===== src/rtl/mem_responder.sv =====
// mem_responder: valid/ready memory responder serving read, write, double (M+M)
// and complement (~M) requests on a 2^ADDR_W x DATA_W memory, with WAIT_CYCLES
// programmable wait states between request accept and execution.
// Optional feature: define MEM_WP_EN to write-protect addresses 0..WP_TOP; a
// modifying op on a protected address leaves memory untouched and sets rsp_err.
// Reset reloads the program image into the memory.
module mem_responder #(
   parameter int ADDR_W      = 4,
   parameter int DATA_W      = 8,
   parameter int WAIT_CYCLES = 1,
   parameter int WP_TOP      = 7
) (
   input  logic              clk,
   input  logic              rst,
   input  logic              req_valid,
   output logic              req_ready,
   input  logic [1:0]        req_op,
   input  logic [ADDR_W-1:0] req_addr,
   input  logic [DATA_W-1:0] req_wdata,
   output logic              rsp_valid,
   input  logic              rsp_ready,
   output logic [DATA_W-1:0] rsp_rdata,
   output logic              rsp_err
);

   localparam int DEPTH = 1 << ADDR_W;
   localparam logic [3:0] WAIT_LAST = 4'(WAIT_CYCLES - 1);

   localparam logic [1:0] OP_READ   = 2'b00;
   localparam logic [1:0] OP_WRITE  = 2'b01;
   localparam logic [1:0] OP_DOUBLE = 2'b10;
   localparam logic [1:0] OP_COMPL  = 2'b11;

   typedef enum logic [1:0] {
      IDLE,
      WAIT,
      EXEC,
      RESP
   } state_t;

   state_t              state_q, state_d;
   logic [3:0]          cnt_q, cnt_d;
   logic [1:0]          op_q, op_d;
   logic [ADDR_W-1:0]   addr_q, addr_d;
   logic [DATA_W-1:0]   wdata_q, wdata_d;
   logic [DATA_W-1:0]   rdata_q, rdata_d;
   logic                err_q, err_d;
   logic [DATA_W-1:0]   mem_q [DEPTH];
   logic [DATA_W-1:0]   mem_d [DEPTH];
   logic                mem_we;
   logic [DATA_W-1:0]   mem_wval;
   logic [DATA_W-1:0]   cur_word;

   // Program image loaded on reset; addresses beyond the image come up as zero.
   function automatic logic [DATA_W-1:0] image_word(input int idx);
      logic [7:0] b;
      case (idx)
         0:       b = 8'h08;
         1:       b = 8'h18;
         2:       b = 8'h28;
         3:       b = 8'h38;
         4:       b = 8'h48;
         5:       b = 8'h58;
         6:       b = 8'h68;
         7:       b = 8'h89;
         8:       b = 8'h09;
         9:       b = 8'h08;
         10:      b = 8'h08;
         11:      b = 8'h09;
         12:      b = 8'h08;
         13:      b = 8'h08;
         14:      b = 8'h09;
         15:      b = 8'h08;
         default: b = 8'h00;
      endcase
      return DATA_W'(b);
   endfunction

   assign cur_word  = mem_q[addr_q];
   assign req_ready = (state_q == IDLE);
   assign rsp_valid = (state_q == RESP);
   assign rsp_rdata = rdata_q;
   assign rsp_err   = err_q;

`ifndef MEM_WP_EN
   logic wp_unused;
   assign wp_unused = (WP_TOP != 0);
`endif

   // Next-state logic: accept in IDLE, count wait states, execute once, hold the response.
   always_comb begin
      state_d  = state_q;
      cnt_d    = cnt_q;
      op_d     = op_q;
      addr_d   = addr_q;
      wdata_d  = wdata_q;
      rdata_d  = rdata_q;
      err_d    = err_q;
      mem_we   = 1'b0;
      mem_wval = '0;
      case (state_q)
         IDLE: begin
            if (req_valid) begin
               op_d    = req_op;
               addr_d  = req_addr;
               wdata_d = req_wdata;
               cnt_d   = '0;
               state_d = (WAIT_CYCLES > 0) ? WAIT : EXEC;
            end
         end
         WAIT: begin
            if (cnt_q == WAIT_LAST) begin
               cnt_d   = '0;
               state_d = EXEC;
            end else begin
               cnt_d = cnt_q + 4'd1;
            end
         end
         EXEC: begin
            err_d = 1'b0;
            case (op_q)
               OP_READ: begin
                  rdata_d = cur_word;
               end
               OP_WRITE: begin
                  mem_we   = 1'b1;
                  mem_wval = wdata_q;
                  rdata_d  = wdata_q;
               end
               OP_DOUBLE: begin
                  mem_we   = 1'b1;
                  mem_wval = cur_word + cur_word;
                  rdata_d  = cur_word + cur_word;
               end
               OP_COMPL: begin
                  mem_we   = 1'b1;
                  mem_wval = ~cur_word;
                  rdata_d  = ~cur_word;
               end
            endcase
`ifdef MEM_WP_EN
            if ((op_q != OP_READ) && (int'(addr_q) <= WP_TOP)) begin
               mem_we  = 1'b0;
               err_d   = 1'b1;
               rdata_d = cur_word;
            end
`endif
            state_d = RESP;
         end
         RESP: begin
            if (rsp_ready) begin
               state_d = IDLE;
            end
         end
         default: state_d = IDLE;
      endcase
   end

   // Memory update: only the addressed word changes, and only during EXEC.
   always_comb begin
      mem_d = mem_q;
      if (mem_we) begin
         mem_d[addr_q] = mem_wval;
      end
   end

   // State, request latches, response registers and memory; reset reloads the image.
   always_ff @(posedge clk or posedge rst) begin
      if (rst) begin
         state_q <= IDLE;
         cnt_q   <= '0;
         op_q    <= '0;
         addr_q  <= '0;
         wdata_q <= '0;
         rdata_q <= '0;
         err_q   <= 1'b0;
         for (int i = 0; i < DEPTH; i++) begin
            mem_q[i] <= image_word(i);
         end
      end else begin
         state_q <= state_d;
         cnt_q   <= cnt_d;
         op_q    <= op_d;
         addr_q  <= addr_d;
         wdata_q <= wdata_d;
         rdata_q <= rdata_d;
         err_q   <= err_d;
         mem_q   <= mem_d;
      end
   end

endmodule


===== config.mk =====
export PLATFORM = ihp-sg13g2
export DESIGN_NAME = mem_responder
export DESIGN_NICKNAME = d
export VERILOG_FILES = /design/src/rtl/mem_responder.sv
export SDC_FILE = /design/constraint.sdc
export NUM_CORES = 1
export LEC_CHECK = 0
export BUFFER_PORTS_ARGS = -buffer_cell sg13g2_buf_2
export CORE_UTILIZATION = 62
export CTS_BUF_LIST = sg13g2_buf_8
export CTS_CLUSTER_SIZE = 8
export DETAILED_ROUTE_END_ITERATION = 12
export PLACE_DENSITY = 0.88
export SYNTH_ARGS = -nofsm -noshare
export SYNTH_HDL_FRONTEND = slang
export SYNTH_SLANG_ARGS = --single-unit

===== constraint.sdc =====
create_clock -name clk -period 4 [get_ports clk]
set_input_delay 0.4 -clock clk [delete_from_list [all_inputs] [get_ports clk]]
set_output_delay 0.4 -clock clk [all_outputs]
set_load 0.005 [all_outputs]

==> metrics.md, run 1 <==
| Metric | Value |
|---|---|
| Cell taking the most area after synthesis | `dfrbpq_1` |
| F_max | `429 MHz` |
| Syn avg cell area | `19.6 µm²` |
| Post-synth cell types | `34` |
| Crit-path max FO | `8` |
| Critical path type | `flip-flop to flip-flop` |
| Pre-CTS WS | `1.73 ns` |
| CTS tree | `done` |
| Wire per inst | `32.9 µm` |
| CTS buffer count | `49` |
| Post-CTS setup buffers | `0` |
| Static leakage | `592 nW` |
| N_diodes | `0` |
| Post-Syn Nets | `761` |
| Post-synth top flop | `dfrbpq_1` |
| Initial core utilization | `0.632` |
| Die width | `188 µm` |
| Die height | `188 µm` |
| Commonest cells post-synth | `dfrbpq_1, nor2_1, nand2_1, mux2_1, o21ai_1` |
| Violated checks | `max-fanout violations` |
| Sum Neg Setup Slack | `0 ns` |
| Gate Count Post-Synth | `743` |
| Top cells by area, synth | `dfrbpq_1, mux2_1, mux4_1` |
| Resize count post-CTS | `0` |
| WL final | `27600 µm` |
| I/O Pins | `29` |
| Max cap viols | `0` |
| Util after Layout | `0.674` |
| Clk_skew | `0.0104 ns` |
| 1st-iter DRT viols | `460` |
| Placed Instance Area | `14400 µm²` |
| Endpoints failing setup | `0` |
| Reg area | `7640 µm²` |
| Clock transition at the registers of the reported paths | `0.03 ns` |
| Switching Power | `1.65 mW` |
| Logic pwr share | `0.283` |
| Largest net degree at the start of global routing | `17` |
| GPL Wtd Cong | `0.504` |
| Die area | `35500 µm²` |
| Overflow after GRT | `0` |
| Most numerous cell in the Yosys netlist | `dfrbpq_1` |
| CP Data Required Time | `4.18 ns` |
| Vias per std cell | `7.22` |
| First-pass GRT wire length | `43900 µm` |
| Clock Tree Root | `buf_8` |
| Max VDD drop | `3930 µV` |
| Clock share of power | `0.218` |
| Core box area | `23100 µm²` |
| Sequential Power Share | `0.499` |
| Final Cell Area | `15600 µm²` |
| Antenna violations before repair | `0` |
| Hold buffers post-CTS | `0` |
| WP data arrival | `2.51 ns` |
| CTS max path bufs | `3` |
| Drt pass-1 iters | `5` |
| Period utilization | `0.583` |
| Layout cell share with drive strength beyond 1 | `0.122` |
| Pwr dens | `408 nW/µm²` |
| Row count | `40` |
| Final count of pins violating max slew | `0` |
| Min-Delay Path Class | `flip-flop to flip-flop` |
| Tapcells | `0` |
| Fin crit period | `2.33 ns` |
| PortBufs | `27` |
| DRC errors left | `0` |
| Synth Cell Area | `14600 µm²` |
| Status | `complete, but fails checks` |
| Final hold vios | `0` |
| Yosys Warn Count | `1` |
| Synth-to-Final Area Change | `6.66%` |
| Clock Latency Late Sink | `0.30 ns` |
| CTS H-tree lvls | `5` |
| Total track usage | `0.106` |
| Relative slew margins | `0.805` |
| Post-DP HPWL | `20000 µm` |
| Final WS setup | `1.67 ns` |
| Power Internal | `4.70 mW` |
| Worst-Margin Slew | `0.490 ns` |
| Vias in the first global route | `6279` |
| Sw Ratio | `0.260` |
| Hold WS | `0.286 ns` |
| FF+latch count, synth | `156` |
| Fin nets | `854` |
| Fillcell total | `975` |
| Via count | `6049` |
| Crit path capture type | `flip-flop` |
| Startpoint types | `flip-flop` |
| Post-synth top area share | `0.524` |
| CTS Sinks | `156` |
| Max-fanout violation count | `1` |
| Routed Antenna Nets | `0` |
| RSZ-0062 raised after global routing | `no` |
| Sequential-to-total area share from yosys stat | `0.524` |
| Area of the multi-input gates | `5660 µm²` |
## layout make-up
class | count | area share
tie cells | 1 | 0.000467
inverters | 42 | 0.0152
multi-input cells | 479 | 0.364
clock inverters | 4 | 0.00140
flip-flops and latches | 156 | 0.491
repair buffers | 107 | 0.0531
clock buffers | 49 | 0.0743
## cells by family after synthesis
logic type | Yosys count | share of synthesized area
other cells | 1 | 0.000498
flops | 156 | 0.524
simple gates | 233 | 0.129
compound gates | 143 | 0.0960
mux | 103 | 0.164
buf+inv | 107 | 0.0870
## per-layer routing
layer / wire, µm / global-route usage
Metal5: 29 / 0
Metal4: 1880 / 0.0125
Metal2: 13600 / 0.264
Metal3: 12100 / 0.159
## worst paths after layout
path	from	endpoint	slack, ns	depth (start not counted)
setup / recovery	addr_q[3]$_DFFE_PP0P_	mem_q[94]$_DFFE_PP1P_	1.67	10
hold / removal	mem_q[105]$_DFFE_PP0P_	mem_q[105]$_DFFE_PP0P_	0.29	2
setup reg to reg	addr_q[3]$_DFFE_PP0P_	mem_q[94]$_DFFE_PP1P_	1.67	10
hold reg to reg	mem_q[105]$_DFFE_PP0P_	mem_q[105]$_DFFE_PP0P_	0.29	2
max in group asynchronous	rst	rsp_rdata[0]$_DFFE_PP0P_	2.44	6
min in group asynchronous	rst	mem_q[61]$_DFFE_PP0P_	0.54	2
## critical path: stages, from the launching register on
cell      delay [ns]
dfrbpq_1        0.24
buf_1           0.17
buf_1           0.25
buf_1           0.25
nand2b_1        0.12
a21oi_1         0.08
nor2_1          0.13
nand3_1         0.11
a221oi_1        0.44
buf_1           0.27
mux2_1          0.14
## flip-flops by register name, summed over array words and instances (netlist names)
register   count
mem_q        128
wdata_q        8
state_q        2
rsp_rdata      8
cnt_q          4
addr_q         4
op_q           2
## through the flow
step | instances | power [mW]
after floorplan | 743 | 4.68
after global placement | 785 | 4.82
after detailed placement | 785 | 4.92
after CTS | 838 | 6.32
after global routing | 838 | 6.60
final | 838 | 6.35
## cell usage in the layout, fill, tap and decap left out
master / n
nor3_1: 6
nand3b_1: 2
inv_1: 44
inv_4: 1
nor2b_1: 2
nor4_2: 1
nor4_1: 1
nand3_1: 12
a21oi_2: 4
inv_2: 1
nor2_1: 82
dfrbpq_1: 156
nand4_1: 5
buf_8: 49
a221oi_1: 4
or2_1: 5
a21o_1: 5
and2_1: 16
nand2_2: 3
tielo: 1
o21ai_1: 63
mux2_2: 10
buf_1: 80
a22oi_1: 23
nor2_2: 6
nand2_1: 76
mux4_1: 25
and3_1: 1
nand2b_1: 15
a21oi_1: 44
buf_2: 27
mux2_1: 68
## power by group through the flow
stage | clock [mW] | sequential [mW] | combinational, mW
CTS | 1.38 | 3.17 | 1.77
global placement | 0 | 3.15 | 1.67
global route | 1.46 | 3.21 | 1.94
detailed placement | 0 | 3.18 | 1.74
finish | 1.38 | 3.17 | 1.79
floorplan | 0 | 3.10 | 1.58
No activity file was read; power rests on OpenSTA's default activity.
==> run 2, diff against run 1 <==
ABC_AREA = 1   (was not set)
CORE_UTILIZATION = 63   (was 62)
PLACE_DENSITY = 0.89   (was 0.88)
clock period = 2.4 ns   (was 4 ns; I/O delays follow)
==> run 2 against run 1 <==
Net effect: the run still ends with max-fanout violations unresolved; register-to-register slack worse by 1.4 ns; setup slack worse by 1.4 ns; final cell count is 38% higher; sequential power is 39% higher; clock power is 66% higher; worst hold slack worse by 0.20 ns; core utilization is 1.1 points higher; final area is 6.5% higher; clock skew is 0.0049 ns higher; maximum frequency is 8.4% higher; critical path type unchanged.
==> metrics.md, run 2 <==
| Metric | Value |
|---|---|
| HP Start | `rsp_ready (was mem_q[105]$_DFFE_PP0P_)` |
| Crit path capture type | `flip-flop (unchanged)` |
| Post-DP HPWL | `23300 µm (was 20000 µm)` |
| Hold buffers post-CTS | `0 (unchanged)` |
| Relative slew margins | `0.815 (was 0.805)` |
| N_diodes | `0 (unchanged)` |
| Max VDD drop | `9510 µV (was 3930 µV)` |
| Core box area | `24200 µm² (was 23100 µm²)` |
| Metal2 Wirelength | `15800 µm (was 13600 µm)` |
| Sum Neg Setup Slack | `0 ns (unchanged)` |
| Layout cell share with drive strength beyond 1 | `0.146 (was 0.122)` |
| Clock Tree Root | `buf_8 (unchanged)` |
| Largest net degree at the start of global routing | `17 (unchanged)` |
| Non-filler cells, final | `1156 (was 838)` |
| Critical path type | `flip-flop to flip-flop (unchanged)` |
| Util after Layout | `0.685 (was 0.674)` |
| Antenna violations before repair | `0 (unchanged)` |
| Vias in the first global route | `7433 (was 6279)` |
| Initial core utilization | `0.638 (was 0.632)` |
| GR Layer Usage Metal4 | `0.0107 (was 0.0125)` |
| Cell taking the most area after synthesis | `dfrbpq_1 (unchanged)` |
| Sequential-to-total area share from yosys stat | `0.495 (was 0.524)` |
| Most frequent cells in the layout | `nand2_1, dfrbpq_1, nand3_1 (was dfrbpq_1, nor2_1, buf_1)` |
| FF-to-FF setup slack | `0.25 ns (was 1.67 ns)` |
| Reg-to-Reg Start | `addr_q[0]$_DFFE_PP0P_ (was addr_q[3]$_DFFE_PP0P_)` |
| Hold WS | `0.0906 ns (was 0.286 ns)` |
| GPL Wtd Cong | `0.523 (was 0.504)` |
| CP Launch Point | `addr_q[0]$_DFFE_PP0P_ (was addr_q[3]$_DFFE_PP0P_)` |
| Syn avg cell area | `14.9 µm² (was 19.6 µm²)` |
| Row count | `41 (was 40)` |
| Max incr delay on CP | `0.39 ns (was 0.44 ns)` |
| Die height | `192 µm (was 188 µm)` |
| Overflow after GRT | `0 (unchanged)` |
| WP buf/inv | `3 (was 4)` |
| CP dominant cell by count | `nand2_1 (was buf_1)` |
| Routed Antenna Nets | `0 (unchanged)` |
| CTS buffer count | `49 (unchanged)` |
| Worst-Margin Slew | `0.464 ns (was 0.490 ns)` |
| Vias per std cell | `6.53 (was 7.22)` |
| Startpoint types | `flip-flop (unchanged)` |
| Top reg by flops | `mem_q (unchanged)` |
| CP Data Required Time | `2.58 ns (was 4.18 ns)` |
| Final Cell Area | `16600 µm² (was 15600 µm²)` |
| Cells after DPL | `1102 (was 785)` |
| Violated checks | `max-fanout violations (unchanged)` |
| Synth Cell Area | `15400 µm² (was 14600 µm²)` |
| Post-synth top flop | `dfrbpq_1 (unchanged)` |
| DRC errors left | `0 (unchanged)` |
| Final WS setup | `0.249 ns (was 1.67 ns)` |
| WP data arrival | `2.33 ns (was 2.51 ns)` |
| Synth-to-Final Area Change | `7.35% (was 6.66%)` |
| Metal3 Use GR | `0.177 (was 0.159)` |
| Yosys Warn Count | `1 (unchanged)` |
| Most common cell after layout, fill and taps aside | `nand2_1 (was dfrbpq_1)` |
| Via count | `7544 (was 6049)` |
| Endpoints failing setup | `0 (unchanged)` |
| First-pass GRT wire length | `50000 µm (was 43900 µm)` |
| CTS tree | `done (unchanged)` |
| Commonest cells post-synth | `nand2_1, dfrbpq_1, nand3_1, nor2_1, nand2_2 (was dfrbpq_1, nor2_1, nand2_1, mux2_1, o21ai_1)` |
| Critical-path cell list | `buf_2 > nor2_2 > buf_1 > nand2_1 > nand2_1 > nor2_2 > nor2_1 > nor2_1 > nand2_2 > nand2_1 > nand3_1 > buf_1 > nand3_1 > nand2_1 (was buf_1 > buf_1 > buf_1 > nand2b_1 > a21oi_1 > nor2_1 > nand3_1 > a221oi_1 > buf_1 > mux2_1)` |
| Post-synth top area share | `0.495 (was 0.524)` |
| GR Util Metal2 | `0.302 (was 0.264)` |
| Total track usage | `0.119 (was 0.106)` |
| Die area | `36700 µm² (was 35500 µm²)` |
| Fin nets | `1172 (was 854)` |
| Clock transition at the registers of the reported paths | `0.02 ns (was 0.03 ns)` |
| Post-synth cell types | `26 (was 34)` |
| CP top delay family | `simple AND/OR/NAND/NOR gates (was buffers and inverters)` |
| Final hold vios | `0 (unchanged)` |
| Gr busiest metal | `Metal2 (unchanged)` |
| Wire per inst | `27.7 µm (was 32.9 µm)` |
| Metal3 WL post-DR | `13400 µm (was 12100 µm)` |
| RSZ-0062 raised after global routing | `no (unchanged)` |
| Die width | `192 µm (was 188 µm)` |
| FF+latch count, synth | `156 (unchanged)` |
| 1st-iter DRT viols | `585 (was 460)` |
| Clock Latency Late Sink | `0.31 ns (was 0.30 ns)` |
| Status | `complete, but fails checks (unchanged)` |
| Max cap viols | `0 (unchanged)` |
| Gate Count Post-Synth | `1037 (was 743)` |
| Critical path's slowest cell | `nand3_1 (was a221oi_1)` |
| CTS max path bufs | `3 (unchanged)` |
| PortBufs | `27 (unchanged)` |
| Crit-path max FO | `8 (unchanged)` |
| Fin crit period | `2.15 ns (was 2.33 ns)` |
| Tapcells | `0 (unchanged)` |
| Final count of pins violating max slew | `0 (unchanged)` |
| Min-Delay Path Class | `input pin to flip-flop (was flip-flop to flip-flop)` |
| Largest register FFs | `128 (unchanged)` |
| Clk_skew | `0.0153 ns (was 0.0104 ns)` |
| Drt pass-1 iters | `5 (unchanged)` |
| Max-fanout violation count | `1 (unchanged)` |
| Most numerous cell in the Yosys netlist | `nand2_1 (was dfrbpq_1)` |
| WL final | `32000 µm (was 27600 µm)` |
| Metal4 wire len | `2820 µm (was 1880 µm)` |
| Overall power | `8.79 mW (was 6.35 mW)` |
| Top cells by area, synth | `dfrbpq_1, nand2_1, nand3_1 (was dfrbpq_1, mux2_1, mux4_1)` |
| I/O Pins | `29 (unchanged)` |
| Period utilization | `0.896 (was 0.583)` |
| Post-Syn Nets | `1055 (was 761)` |
| CTS Sinks | `156 (unchanged)` |
| F_max | `465 MHz (was 429 MHz)` |
| Pre-CTS WS | `0.208 ns (was 1.73 ns)` |
| Pwr dens | `531 nW/µm² (was 408 nW/µm²)` |
| CTS H-tree lvls | `5 (unchanged)` |
| Placed Instance Area | `15400 µm² (was 14400 µm²)` |
| Static leakage | `583 nW (was 592 nW)` |
==> run 2: final timing paths <==
path,cells past startpoint,endpoint
max in group asynchronous,5,mem_q[113]$_DFFE_PP0P_
hold / removal,2,state_q[1]$_DFFE_PP0P_
setup / recovery,14,mem_q[61]$_DFFE_PP0P_
min in group asynchronous,3,rsp_rdata[2]$_DFFE_PP0P_
setup reg to reg,14,mem_q[61]$_DFFE_PP0P_
hold reg to reg,2,mem_q[94]$_DFFE_PP1P_
==> run 2: worst reg2reg max path: cells and delay by family (launching register included) <==
family	cells	stage delay, ns
AND/OR/NAND/NOR	11	1.10
buffers and inverters	3	0.57
flip-flops	1	0.36
==> run 2: report_power, final <==
| group | internal [mW] | switching [mW] |
|---|---|---|
| registers | 4.19 | 0.223 |
| clock network | 1.50 | 0.791 |
| logic | 0.673 | 1.42 |
| total | 6.35 | 2.43 |
==> run 2: cell type report <==
cell class / count / area [µm²]
tie cells: 1 / 7.26
repair buffers: 130 / 1050
clock buffers: 49 / 1160
multi-input cells: 776 / 6410
clock inverters: 4 / 21.8
flip-flops and latches: 156 / 7640
inverters: 40 / 276
fillers: 1117 / 7610
==> run 2: metal layers <==
| metal | share of wire | up-vias |
|---|---|---|
| Metal4 | 0.088 | 11 |
| Metal2 | 0.49 | 3480 |
| Metal1 | - | 3631 |
| Metal3 | 0.42 | 422 |
| Metal5 | 0.0021 | - |
==> run 2: timing repair <==
item                       in CTS  in global routing
resized for setup               0                  0
setup endpoints to repair       0                  7
setup buffers                   0                  1
==> run 2: logic make-up after synthesis <==
family,share of synthesized area
simple gates,0.375
flops,0.495
buf+inv,0.0889
compound gates,0.0277
mux,0.0129
other cells,0.000470
==> run 3, diff against run 2 <==
CAP_MARGIN = 20   (was not set)
CORE_UTILIZATION = 65   (was 63)
PLACE_DENSITY = 0.91   (was 0.89)
RECOVER_POWER = 25   (was not set)
clock period = 2.6 ns   (was 2.4 ns; I/O delays follow)
==> run 3 against run 2 <==
Net effect: the run still ends with max-fanout violations unresolved; maximum frequency is 6.4% lower; clock-buffer cell count stayed put; critical path depth is 1 higher; setup slack better by 0.053 ns; global-route usage is 0.36 points higher; combinational power is 11% lower; sequential power is 7.3% lower; sequential cell count stayed put; power is 8.0% lower; worst hold slack better by 0.019 ns; largest cell class unchanged; largest power group unchanged.
==> metrics.md, run 3 (synthesis results as in run 2) <==
| Metric | Value |
|---|---|
| Static leakage | `534 nW (was 583 nW)` |
| Wire per inst | `28.3 µm (was 27.7 µm)` |
| RSZ-0062 raised after global routing | `no (unchanged)` |
| Placed Instance Area | `15300 µm² (was 15400 µm²)` |
| Drt pass-1 iters | `5 (unchanged)` |
| Most common cell after layout, fill and taps aside | `nand2_1 (unchanged)` |
| Most frequent cells in the layout | `nand2_1, dfrbpq_1, nand3_1 (unchanged)` |
| HP Start | `rsp_ready (unchanged)` |
| Cells after DPL | `1097 (was 1102)` |
| Top reg by flops | `mem_q (unchanged)` |
| Crit-path max FO | `8 (unchanged)` |
| Total track usage | `0.123 (was 0.119)` |
| CTS max path bufs | `3 (unchanged)` |
| WP buf/inv | `4 (was 3)` |
| CP Data Required Time | `2.78 ns (was 2.58 ns)` |
| Non-filler cells, final | `1150 (was 1156)` |
| WP data arrival | `2.48 ns (was 2.33 ns)` |
| Die width | `189 µm (was 192 µm)` |
| Vias in the first global route | `7291 (was 7433)` |
| Clock share of power | `0.263 (was 0.260)` |
| WL final | `32500 µm (was 32000 µm)` |
| Logic pwr share | `0.231 (was 0.238)` |
| Max incr delay on CP | `0.36 ns (was 0.39 ns)` |
| Sum Neg Setup Slack | `0 ns (unchanged)` |
| Critical-path cell list | `buf_1 > nand2_2 > inv_2 > buf_1 > nand2_1 > nand2_1 > nor2_1 > nor2_1 > nor2_2 > nand2_2 > nand2_1 > nand3_1 > buf_1 > nand3_1 > nand2_1 (was buf_2 > nor2_2 > buf_1 > nand2_1 > nand2_1 > nor2_2 > nor2_1 > nor2_1 > nand2_2 > nand2_1 > nand3_1 > buf_1 > nand3_1 > nand2_1)` |
| Sequential Power Share | `0.506 (was 0.502)` |
| Clock transition at the registers of the reported paths | `0.03 ns (was 0.02 ns)` |
| GPL Wtd Cong | `0.511 (was 0.523)` |
| Worst-Margin Slew | `0.547 ns (was 0.464 ns)` |
| Layout cell share with drive strength beyond 1 | `0.143 (was 0.146)` |
| Hold-critical path depth | `2 (unchanged)` |
| Fin nets | `1166 (was 1172)` |
| CTS buffer count | `49 (unchanged)` |
| Min-Delay Path Class | `input pin to flip-flop (unchanged)` |
| I/O Pins | `29 (unchanged)` |
| Reg-to-Reg End | `mem_q[98]$_DFFE_PP0P_ (was mem_q[61]$_DFFE_PP0P_)` |
| CTS Sinks | `156 (unchanged)` |
| Post-CTS setup buffers | `0 (unchanged)` |
| Pwr dens | `491 nW/µm² (was 531 nW/µm²)` |
| Resize count post-CTS | `0 (unchanged)` |
| PortBufs | `27 (unchanged)` |
| Tapcells | `0 (unchanged)` |
| Reg-to-Reg Start | `addr_q[0]$_DFFE_PP0P_ (unchanged)` |
| Row count | `40 (was 41)` |
| Antenna violations before repair | `0 (unchanged)` |
| Routed Antenna Nets | `0 (unchanged)` |
| Sw Ratio | `0.281 (was 0.277)` |
| Relative slew margins | `0.782 (was 0.815)` |
| Largest net degree at the start of global routing | `17 (unchanged)` |
| Synth-to-Final Area Change | `6.72% (was 7.35%)` |
| Hold buffers post-CTS | `0 (unchanged)` |
| Post-DP HPWL | `23300 µm (about the same)` |
| 1st-iter DRT viols | `666 (was 585)` |
| Reg2Reg Depth | `15 (was 14)` |
| Via count | `7610 (was 7544)` |
| Initial core utilization | `0.665 (was 0.638)` |
| Period utilization | `0.884 (was 0.896)` |
| Clock Tree Root | `buf_8 (unchanged)` |
| Core box area | `23200 µm² (was 24200 µm²)` |
| Vias per std cell | `6.62 (was 6.53)` |
| Util after Layout | `0.709 (was 0.685)` |
| Max VDD drop | `7550 µV (was 9510 µV)` |
| Violated checks | `max-fanout violations (unchanged)` |
| Crit path capture type | `flip-flop (unchanged)` |
| Startpoint types | `flip-flop (unchanged)` |
| Max-fanout violation count | `1 (unchanged)` |
| CP dominant cell by count | `nand2_1 (unchanged)` |
| Critical path's slowest cell | `dfrbpq_1 (was nand3_1)` |
| Fin crit period | `2.30 ns (was 2.15 ns)` |
| Status | `complete, but fails checks (unchanged)` |
| Critical path type | `flip-flop to flip-flop (unchanged)` |
| Overall power | `8.08 mW (was 8.79 mW)` |
| Largest register FFs | `128 (unchanged)` |
| Die height | `189 µm (was 192 µm)` |
| Final Cell Area | `16500 µm² (was 16600 µm²)` |
| Final hold vios | `0 (unchanged)` |
| DRC errors left | `0 (unchanged)` |
| Overflow after GRT | `0 (unchanged)` |
| F_max | `435 MHz (was 465 MHz)` |
| First-pass GRT wire length | `50400 µm (was 50000 µm)` |
| FF-to-FF setup slack | `0.30 ns (was 0.25 ns)` |
| Power Internal | `5.81 mW (was 6.35 mW)` |
| Endpoints failing setup | `0 (unchanged)` |
| Final count of pins violating max slew | `0 (unchanged)` |
| Clk_skew | `0.00870 ns (was 0.0153 ns)` |
| Max cap viols | `0 (unchanged)` |
| Die area | `35800 µm² (was 36700 µm²)` |
| Switching Power | `2.27 mW (was 2.43 mW)` |
| Fillcell total | `1007 (was 1117)` |
| CTS tree | `done (unchanged)` |
| Clock Latency Late Sink | `0.31 ns (about the same)` |
| CTS H-tree lvls | `5 (unchanged)` |
| CP top delay family | `simple AND/OR/NAND/NOR gates (unchanged)` |
| Hold worst-path end | `state_q[1]$_DFFE_PP0P_ (unchanged)` |
| N_diodes | `0 (unchanged)` |
## run 3: cell count changes in the layout (fill, tap and decap cells not counted), sizes merged
cell	before	now
buf	179	173
## run 3: layout make-up
cell class | count | area, µm² | share of cell area
Sequential cell | 156 | 7640 | 0.464
Multi-Input combinational cell | 776 | 6410 | 0.389
Clock buffer | 49 | 1160 | 0.0702
Timing Repair Buffer | 124 | 958 | 0.0582
Inverter | 40 | 274 | 0.0166
Clock inverter | 4 | 21.8 | 0.00132
Tie cell | 1 | 7.26 | 0.000441
## run 3: power by group through the flow
stage          clock [mW]  sequential, mW  combinational [mW]
2_1_floorplan           0            4.02                1.62
3_3_place_gp            0            4.09                1.73
3_5_place_dp            0            4.10                1.78
4_1_cts              2.13            4.08                1.82
5_1_grt              2.24            4.11                2.02
6_report             2.13            4.09                1.87
## run 3: layer usage
metal	vias to the layer above	routed length, µm	GRT usage
Metal2	3451	15300	0.308
Metal5	-	272	0
Metal3	515	13800	0.189
Metal1	3614	-	-
Metal4	30	3110	0.00625
## run 3: worst register-to-register path: stages, from the launching register on
cell and delay [ns]:
dfrbpq_1 0.36, buf_1 0.26, nand2_2 0.21, inv_2 0.13
buf_1 0.15, nand2_1 0.07, nand2_1 0.04, nor2_1 0.04
nor2_1 0.09, nor2_2 0.08, nand2_2 0.04, nand2_1 0.06
nand3_1 0.17, buf_1 0.25, nand3_1 0.15, nand2_1 0.07
## run 3: worst max-delay path by stage
stage	startpoint	to	depth (start not counted)
finish	addr_q[0]$_DFFE_PP0P_	mem_q[98]$_DFFE_PP0P_	15
global route	addr_q[0]$_DFFE_PP0P_	mem_q[98]$_DFFE_PP0P_	15
CTS	addr_q[0]$_DFFE_PP0P_	mem_q[98]$_DFFE_PP0P_	15
detailed placement	addr_q[0]$_DFFE_PP0P_	mem_q[122]$_DFFE_PP0P_	15
global placement	addr_q[0]$_DFFE_PP0P_	mem_q[98]$_DFFE_PP0P_	15
floorplan	rst	addr_q[0]$_DFFE_PP0P_	1
## run 3: through the flow
step                      worst slack, ns  hold slack, ns
after global routing                0.152          0.0799
after floorplan                     0.778           0.265
after detailed placement            0.465           0.286
after CTS                           0.380          0.0941
final                               0.302           0.110
after global placement              0.489           0.276
